[src/rtl/flags_ctrl.sv]
// Flags register write controller: ALU/SETF flag updates, branch condition
// evaluation, and a small flag save stack for nested interrupt entry/return.
module flags_ctrl #(
  parameter int STACK_DEPTH = 4
) (
  input  logic       clk,
  input  logic       reset,
  input  logic       op_valid,
  input  logic [2:0] op_class,
  input  logic [3:0] op_imm,
  input  logic [3:0] alu_flags,
  input  logic [3:0] cur_flags,
  input  logic [2:0] cond_code,
  input  logic       irq_enter,
  input  logic       irq_return,
  output logic       flags_en,
  output logic [3:0] flags_wdata,
  output logic       cond_true,
  output logic       busy,
  output logic [2:0] depth,
  output logic       ovf_err,
  output logic       unf_err,
  output logic       fsm_state
);

  typedef enum logic {
    IDLE    = 1'b0,
    RESTORE = 1'b1
  } state_t;

  localparam int         IW   = (STACK_DEPTH > 1) ? $clog2(STACK_DEPTH) : 1;
  localparam logic [2:0] FULL = 3'(STACK_DEPTH);

  state_t     state_q, state_d;
  logic [2:0] depth_q, depth_d;
  logic [3:0] stack_q [STACK_DEPTH];
  logic [3:0] stack_d [STACK_DEPTH];
  logic       pend_q, pend_d;
  logic       ovf_q, ovf_d;
  logic       unf_q, unf_d;

  logic       ret_req;
  logic       op_writes;
  logic [3:0] op_wdata;
  logic [IW-1:0] top_idx;
  logic [IW-1:0] push_idx;

  assign top_idx  = IW'(depth_q - 3'd1);
  assign push_idx = IW'(depth_q);

  // Instruction-driven flag update; LOGIC keeps V and C from the live register.
  always_comb begin
    op_writes = 1'b0;
    op_wdata  = 4'b0000;
    case (op_class)
      3'b001, 3'b011: begin
        op_writes = 1'b1;
        op_wdata  = alu_flags;
      end
      3'b010: begin
        op_writes = 1'b1;
        op_wdata  = {cur_flags[3:2], alu_flags[1:0]};
      end
      3'b100: begin
        op_writes = 1'b1;
        op_wdata  = op_imm;
      end
      default: begin
        op_writes = 1'b0;
        op_wdata  = 4'b0000;
      end
    endcase
  end

  always_comb begin
    cond_true = 1'b0;
    case (cond_code)
      3'b000: cond_true = 1'b1;
      3'b001: cond_true = cur_flags[0];
      3'b010: cond_true = ~cur_flags[0];
      3'b011: cond_true = cur_flags[1] ^ cur_flags[3];
      3'b100: cond_true = ~(cur_flags[1] ^ cur_flags[3]);
      3'b101: cond_true = cur_flags[2];
      3'b110: cond_true = ~cur_flags[2];
      default: cond_true = 1'b0;
    endcase
  end

  assign busy        = (state_q == RESTORE);
  assign fsm_state   = state_q;
  assign depth       = depth_q;
  assign ovf_err     = ovf_q;
  assign unf_err     = unf_q;
  // Gated by reset so an aborted restore never presents a write.
  assign flags_en    = ~reset & (busy | (op_valid & op_writes));
  assign flags_wdata = busy ? stack_q[top_idx] : op_wdata;

  always_comb begin
    state_d = state_q;
    depth_d = depth_q;
    stack_d = stack_q;
    pend_d  = pend_q;
    ovf_d   = ovf_q;
    unf_d   = unf_q;
    ret_req = 1'b0;
    case (state_q)
      IDLE: begin
        ret_req = irq_return | pend_q;
        if (irq_enter) begin
          if (depth_q < FULL) begin
            stack_d[push_idx] = cur_flags;
            depth_d           = depth_q + 3'd1;
          end else begin
            ovf_d = 1'b1;
          end
          // A return colliding with a push waits one IDLE cycle.
          pend_d = ret_req;
        end else if (ret_req) begin
          pend_d = 1'b0;
          if (depth_q != 3'd0) begin
            state_d = RESTORE;
          end else begin
            unf_d = 1'b1;
          end
        end
      end
      RESTORE: begin
        state_d = IDLE;
        depth_d = depth_q - 3'd1;
      end
      default: state_d = IDLE;
    endcase
  end

  always_ff @(posedge clk or posedge reset) begin
    if (reset) begin
      state_q <= IDLE;
      depth_q <= 3'd0;
      pend_q  <= 1'b0;
      ovf_q   <= 1'b0;
      unf_q   <= 1'b0;
      for (int i = 0; i < STACK_DEPTH; i++) begin
        stack_q[i] <= 4'b0000;
      end
    end else begin
      state_q <= state_d;
      depth_q <= depth_d;
      pend_q  <= pend_d;
      ovf_q   <= ovf_d;
      unf_q   <= unf_d;
      stack_q <= stack_d;
    end
  end

endmodule

[config.mk]
export PLATFORM = ihp-sg13g2
export DESIGN_NAME = flags_ctrl
export DESIGN_NICKNAME = d
export VERILOG_FILES = /design/src/rtl/flags_ctrl.sv
export SDC_FILE = /design/constraint.sdc
export NUM_CORES = 1
export LEC_CHECK = 0
export ABC_AREA = 1
export BUFFER_PORTS_ARGS = -buffer_cell sg13g2_buf_2
export CORE_MARGIN = 24
export CORE_UTILIZATION = 54
export CTS_BUF_LIST = sg13g2_buf_8 sg13g2_buf_16
export DETAILED_ROUTE_END_ITERATION = 6
export PLACE_DENSITY = 0.9
export SLEW_MARGIN = 20
export SYNTH_ARGS = -nofsm -noshare
export SYNTH_HDL_FRONTEND = slang
export SYNTH_SLANG_ARGS = --single-unit
[constraint.sdc]
create_clock -name clk -period 1.3 [get_ports clk]
set_clock_uncertainty 0.2 [all_clocks]
set_input_delay 0.26 -clock clk [delete_from_list [all_inputs] [get_ports clk]]
set_output_delay 0.26 -clock clk [all_outputs]
set_load 0.03 [all_outputs]
==> results of run 1 <==
==> worst max-delay path by stage <==
stage	startpoint	endpoint	cells after the start
2_1_floorplan	depth[1]$_DFFE_PP0P_	flags_wdata[3]	5
3_3_place_gp	op_class[2]	flags_wdata[3]	8
3_5_place_dp	op_class[2]	flags_wdata[3]	8
4_1_cts	depth[1]$_DFFE_PP0P_	flags_wdata[2]	6
5_1_grt	depth[0]$_DFFE_PP0P_	flags_wdata[3]	6
6_report	depth[0]$_DFFE_PP0P_	flags_wdata[3]	6
==> routing by layer <==
layer   up-vias  wire length (um)  part of all wire  track usage
Metal1      726                 -                 -            -
Metal4        0               611             0.095      0.00171
Metal5        -                 0                 0            0
Metal2      684              3500              0.54        0.179
Metal3       85              2350              0.36       0.0846
==> through the flow <==
stage / std cells / util / total power (W) / worst slack, ps
finish: 247 / 0.788 / 0.00309 / -38.2
global route: 247 / 0.788 / 0.00325 / -145
CTS: 246 / 0.751 / 0.00298 / -8.30
detailed placement: 228 / 0.665 / 0.00237 / -102
global placement: 228 / 0.665 / 0.00233 / -46.3
floorplan: 179 / - / 0.00212 / 44.5
==> cell families (layout without fill, tap and decap cells) <==
logic type / count (synthesis) / after routing
simple gates: 101 / 101
flops: 23 / 23
compound gates: 27 / 27
xor+xnor: 3 / 3
buf+inv: 25 / 93
==> layout by cell type (no fill, tap or decap) <==
cell and count:
sg13g2_dfrbpq_2 3, sg13g2_buf_1 23, sg13g2_buf_8 16, sg13g2_inv_8 3, sg13g2_nand2b_2 3, sg13g2_nor3_2 1
sg13g2_nor2_2 12, sg13g2_xnor2_1 2, sg13g2_buf_4 1, sg13g2_nor2_1 6, sg13g2_o21ai_1 23, sg13g2_a21oi_1 2
sg13g2_nand2_2 7, sg13g2_inv_1 15, sg13g2_nor2b_2 2, sg13g2_a21oi_2 1, sg13g2_buf_16 2, sg13g2_nand2_1 46
sg13g2_inv_2 2, sg13g2_inv_4 1, sg13g2_xor2_1 1, sg13g2_nand3_1 20, sg13g2_buf_2 30, sg13g2_dfrbpq_1 20
sg13g2_nor2b_1 1, sg13g2_nand4_1 2, sg13g2_a21o_1 1, sg13g2_nor3_1 1
==> report_power, final <==
part	switching, W	total [W]	internal, W
clock network	0.000175	0.000461	0.000286
registers	0.000155	0.00153	0.00138
logic	0.000615	0.00109	0.000477
total	0.000944	0.00309	0.00214
==> cells in the mapped netlist (all sizes together) <==
master,n,area share
a21o,1,0.0052
nand4,2,0.0088
nor2b,3,0.011
nand2,53,0.16
inv,20,0.049
a21oi,3,0.011
dfrbpq,23,0.46
nand2b,3,0.018
xor2,1,0.0059
o21ai,23,0.085
buf,5,0.041
xnor2,2,0.012
nor3,2,0.0074
nor2,18,0.056
nand3,20,0.074
==> area by class of cell <==
cell class	count	area [sq um]	share of cell area
multi-input cells	131	1190	0.349
flip-flops and latches	23	1130	0.333
repair buffers	67	804	0.236
inverters	20	156	0.0458
clock buffers	5	118	0.0346
clock inverters	1	5.44	0.00160
==> flip-flops by register name, summed over array words and instances (netlist names) <==
| signal | cells |
|---|---|
| depth | 3 |
| busy | 1 |
| pend_q | 1 |
| unf_err | 1 |
| stack_q | 16 |
| ovf_err | 1 |
==> what timing repair did <==
| action | in CTS | in global routing |
|---|---|---|
| pin swaps | 8 | 17 |
| endpoints found under the setup margin | 5 | 12 |
| setup buffers | 12 | 3 |
| gates resized for setup | 30 | 23 |
==> results.txt, run 1 <==
The flow ran to the end, but the final reports show violations. The final reports fail on negative setup slack. The xor-xnor portion of the synthesized cell area was 0.0177. Count of buffer and inverter cells on the critical path: 1. For this run, the top clock speed supported by timing is 747 MHz. The routed wirelength normalized by instance count was 26.2 um; the depth of the most critical reg-to-reg path was 7. Clock latency on the worst-skew pair, taken at its later pin, is 140 ps. The count of buffers added on input and output ports is 35. For this design the ratio of total power to cell area is 907 mW/mm^2. The instance count along the most critical hold path came out at 1. The tools report the count of inserted antenna diode cells as 0.

After floorplanning, the core was divided into 17 placement rows. Worst-path cell with the longest stage delay: sg13g2_dfrbpq_2. The endpoint identified for the worst register-to-register timing path is stack_q[1]$_DFFE_PP0P_. The tree is rooted in a sg13g2_buf_8. Along the worst path, the maximum fanout reaches 7.

The static leakage is 88.6 nW, and the slew at the pin closest to its max-slew limit is 232 ps. Classification of the worst setup path: reg2out. The worst hold path begins at unf_err$_DFFE_PP0P_. The synthesized instance count came out at 179.

The synthesized netlist contains 22 unique library cells. From left edge to right edge, the die measures 116 um. The run gives 0.495 as the global placement routability congestion. DRC violation total after the first TritonRoute iteration: 214. The tools report the hold path endpoint as unf_err$_DFFE_PP0P_. STA classifies the critical path endpoint as an output pin. The wire-length estimate of the detail-placed layout is 4.29 mm. The effective utilization at floorplan was 0.570; the final setup violation count was 3. The cell that appears most often on the critical path is sg13g2_nor2_2.

The die covers 0.0133 sq mm. The synthesized area per cell is 13.8 sq um, and the core region area is 0.00432 sq mm. For this design, the CTS-stage hold fixing added 0 buffers. The synthesized net count was 202. The post-route worst setup slack is -38.2 ps. Number of clock sinks: 23.

The cell area that synthesis handed to floorplanning was 0.00246 sq mm. Number of pins with negative max-slew slack in the final report: 0. The total negative setup slack is -78.3 ps, and the flip-flop and latch count after synthesis is 23.

With fillers left out, the area of the finished cells amounts to 0.00340 sq mm. The normalized max-slew margin was 0.907; the final number of hold-violating endpoints was 0. The sequential cell area fraction in the yosys report is 0.458, and the largest net degree at the start of global routing is 9. At the worst endpoint, the arrival time is 880 ps. On the worst path, the slowest cell contributes a delay of 230 ps.

The fraction of the mapped netlist area in compound gates was 0.101; the global-route congestion overflow total was 0. The final route contains 1495 vias. Summing all placed instances gives a cell area of 0.00287 sq mm.

The final period utilization came out at 1.03. For the number of global-route vias before repair, the log shows 1483. After layout, the minimum clock period comes to 1340 ps. In this run the count of I/O pins placed on the die edge is 36. The first global-routing pass estimated 9.62 mm of wire.

Across the VDD grid, the largest voltage drop is 7.08 mV. The run gives 60 ps as the slack of the worst reg-to-reg path. Clock-pin slew was measured on the worst setup and hold paths at 30 ps. The number of max-fanout violations in the final report came out at 0. The H-tree was split into 2 levels. In this run the critical register-to-register path is launched from depth[1]$_DFFE_PP0P_. The critical path goes through nor2_2, nand2_1, nand3_1, nor2_1, nor2_2, buf_8. The die is 116 um tall. The cell family with the largest share of critical-path delay is simple AND/OR/NAND/NOR gates. Setup repair after global routing could not meet its margin everywhere. The run gives 271 as the net count of the finished layout. The type of origin of the critical path was a flop. The number of search-and-repair iterations in the first detailed-routing pass is 4, and the required time at the endpoint of the critical path is 840 ps. The final-layout fill cell count came out at 174. The share of synthesized cell area in and, or, nand and nor gates is 0.334. The tool flagged a number of max-cap violations equal to 0.

The fraction of final layout cells sized beyond drive strength 1 came out at 0.340. Clock tree synthesis inserted a total of 5 buffers. The logs give 6.46 mm for the routed wire length and 0 for the tapcell count. The run gives 82.9 ps as the worst hold margin. The clock tree buffer depth is 2, and the routed via count divided by cell count is 6.05. The post-route DRC violation count is 0.

The area overhead of the layout relative to synthesis was 38.2%. Number of warnings issued by yosys: 1. The multiplexer fraction of the synthesized cell area came out at 0. TritonCTS built the clock tree.

The logs give 0 for the number of nets with antenna violations after routing and 0 for the initial antenna violation count. For the total global routing track utilization, the log shows 0.0634. The class of the tightest hold or removal check was reg2reg.

After synthesis, the largest family of logic cells by area is simple AND/OR/NAND/NOR gates.
Power figures use the tool's default switching activity.
==> run 2: changes to the inputs <==
- CORE_UTILIZATION: 54 -> 40
- PLACE_DENSITY: 0.9 -> 0.72
==> results.txt, run 2 (synthesis results as in run 1) <==
Internal power comes to 0.00213 W. The library cell used most frequently in the layout, excluding fill and tap cells, is sg13g2_nand2_1. Detailed placement finished with a half-perimeter wire length of 4.04 mm. Setup repair after global routing could not meet its margin everywhere. The overall die area was 0.0160 sq mm. The critical path in this run is classified as reg2out. At the end of routability-driven placement, the weighted congestion stood at 0.498.

The maximum clock frequency came out at 745 MHz. The run finished, with violations left. The global routing Metal2 resource utilization was 0.135; the total negative setup slack was -101 ps. For this design, the CTS-stage hold fixing added 0 buffers.

The logs give 4.79 mV for the largest voltage drop on the vdd net and 0.505 for the sequential power share. The area occupied by registers is 0.00113 sq mm. Net count of the finished layout: 264. Timing analysis after detailed placement gives a worst setup slack of -61.2 ps.

The initialized floorplan defines 20 standard-cell rows. The largest net degree at the start of global routing is 9. The count of inserted antenna diode cells is 0.

The tree built by TritonCTS fans out to 23 sinks. Of all nets on the critical path, the largest fanout is 5. The logs give 0.155 for the relative contribution of the clock network to total power and 80 for the DRC violation total after the first TritonRoute iteration.

The static leakage was 190 nW; the number of buffers added on ports was 35. Global routing usage on Metal4: 0. The run gives 5 as the number of buffers inserted during clock tree synthesis.

The total power divided by cell area works out to 927 mW/mm^2. The tools report the number of global-route vias before repair as 1387. Number of nets with antenna violations after routing: 0. TritonCTS built the clock tree. The tools report the post-route total power as 0.00302 W. The final period utilization came out at 1.03.

STA puts the critical path data required time at 840 ps. The minimum clock period came out at 1340 ps. Clock latency on the worst-skew pair, taken at its later pin, is 150 ps.

In this run the horizontal extent of the chip is 126 um. CTS built an H-tree with a depth of 2. After global routing the overflow that remains totals 0. The normalized max-slew margin is 0.921.

Counting the fill cells in the layout gives 333. Pin placement for this block handled 36 I/O pins. The first global-routing pass estimated 8.48 mm of wire.

The type of origin of the critical path was a flop. The run gives 0 as the number of max-fanout violations in the final report. The proportion of total power due to net switching is 0.296. From bottom edge to top edge, the die measures 126 um. The path class of the tightest hold or removal check is reg2reg.

The logs give 0 for the final number of hold-violating endpoints and 0.416 for the effective utilization at floorplan. The fraction of final layout cells sized beyond drive strength 1 is 0.317, and the final setup violation count is 4. The tool flagged a number of max-cap violations equal to 0.

Clock tree buffer depth: 2. The routed wire length was 5.41 mm; the routed via count divided by cell count was 5.47. After detailed routing, the average wire length per cell comes to 22.5 um. The run gives 880 ps as the arrival time at the worst endpoint. The register with the highest flop count was stack_q.

Switching power summed over all nets: 0.000892 W. Leaving out fill and tap cells, the most frequent cells in the layout are 49 x sg13g2_nand2_1, 30 x sg13g2_buf_2, 23 x sg13g2_o21ai_1. The flow inserted 0 tap cells. The number of pins with negative max-slew slack in the final report was 0; the combinational cell fraction of total power was 0.340. Total vias in the final route: 1313.

Kind of end point of the critical path: an output pin. The tools report the slack of the worst reg-to-reg path as 170 ps. The run gives -42.5 ps as the post-route worst setup slack.

Global-route layer with the greatest usage: Metal2. From synthesis to final layout, the design area changed by 32.2%. For this run, design rule violations remaining after detail routing come to 0.

After floorplanning, the core was sized to cover 0.00591 sq mm. The final reports fail on negative setup slack. The total global routing track utilization was 0.0487. Clock-pin slew was measured on the worst setup and hold paths at 30 ps. The logs give 0.0683 for the Metal3 track demand over resource and 0.00116 sq mm for the area of the multi-input gates. The first TritonRoute pass finished after 4 iterations. The run gives 0 as the initial antenna violation count. The slew at the pin closest to its max-slew limit was 198 ps; the flip-flop count of the largest register after layout was 16. The cell sitting at the root of the clock tree is a sg13g2_buf_8.
-- run 2: layout make-up --
class                   instances  share of cell area
flip-flops and latches         23               0.348
repair buffers                 60               0.215
multi-input cells             131               0.357
clock buffers                   5              0.0362
inverters                      20              0.0418
clock inverters                 1             0.00167
-- run 2: final timing paths --
path | start | to | cells after the start
worst max-delay path | depth[1]$_DFFE_PP0P_ | flags_wdata[1] | 6
worst min-delay path | ovf_err$_DFFE_PP0P_ | ovf_err$_DFFE_PP0P_ | 2
worst max register to register | busy$_DFF_PP0_ | stack_q[3]$_DFFE_PP0P_ | 6
worst min register to register | ovf_err$_DFFE_PP0P_ | ovf_err$_DFFE_PP0P_ | 2
max in group asynchronous | reset | stack_q[9]$_DFFE_PP0P_ | 3
min in group asynchronous | reset | busy$_DFF_PP0_ | 2
-- run 2: through the flow --
stage	instance area, sq um	std cells	utilization	hold WS, ps
4_1_cts	3180	240	0.537	81.1
6_report	3260	240	0.550	75.0
3_3_place_gp	2870	228	0.486	72.7
2_1_floorplan	2480	179	-	67.5
5_1_grt	3260	240	0.550	102
3_5_place_dp	2870	228	0.486	72.7
-- run 2: power groups by stage --
stage                     sequential, W  clock, W  combinational (W)
after floorplan                 0.00152         0           0.000600
after global placement          0.00150         0           0.000837
after detailed placement        0.00151         0           0.000858
after CTS                       0.00152  0.000479           0.000992
after global routing            0.00155  0.000513            0.00113
final                           0.00152  0.000468            0.00103
-- run 2: worst max-delay path, cell delays in order, from the launching register on --
cell and delay (ps):
sg13g2_dfrbpq_2 220, sg13g2_inv_4 40, sg13g2_nand2_2 90, sg13g2_o21ai_1 160, sg13g2_nor2_2 70, sg13g2_nor2_2 70
sg13g2_buf_8 90
-- run 2: timing repair --
action,CTS,global route
gates resized for setup,24,13
pin swaps,11,6
setup endpoints to repair,5,8
setup buffers,6,0
cloned,0,0
-- run 2: layer usage --
layer | routed length [um] | vias up
Metal5 | 0 | -
Metal4 | 68 | 0
Metal3 | 2080 | 16
Metal2 | 3260 | 587
Metal1 | - | 710
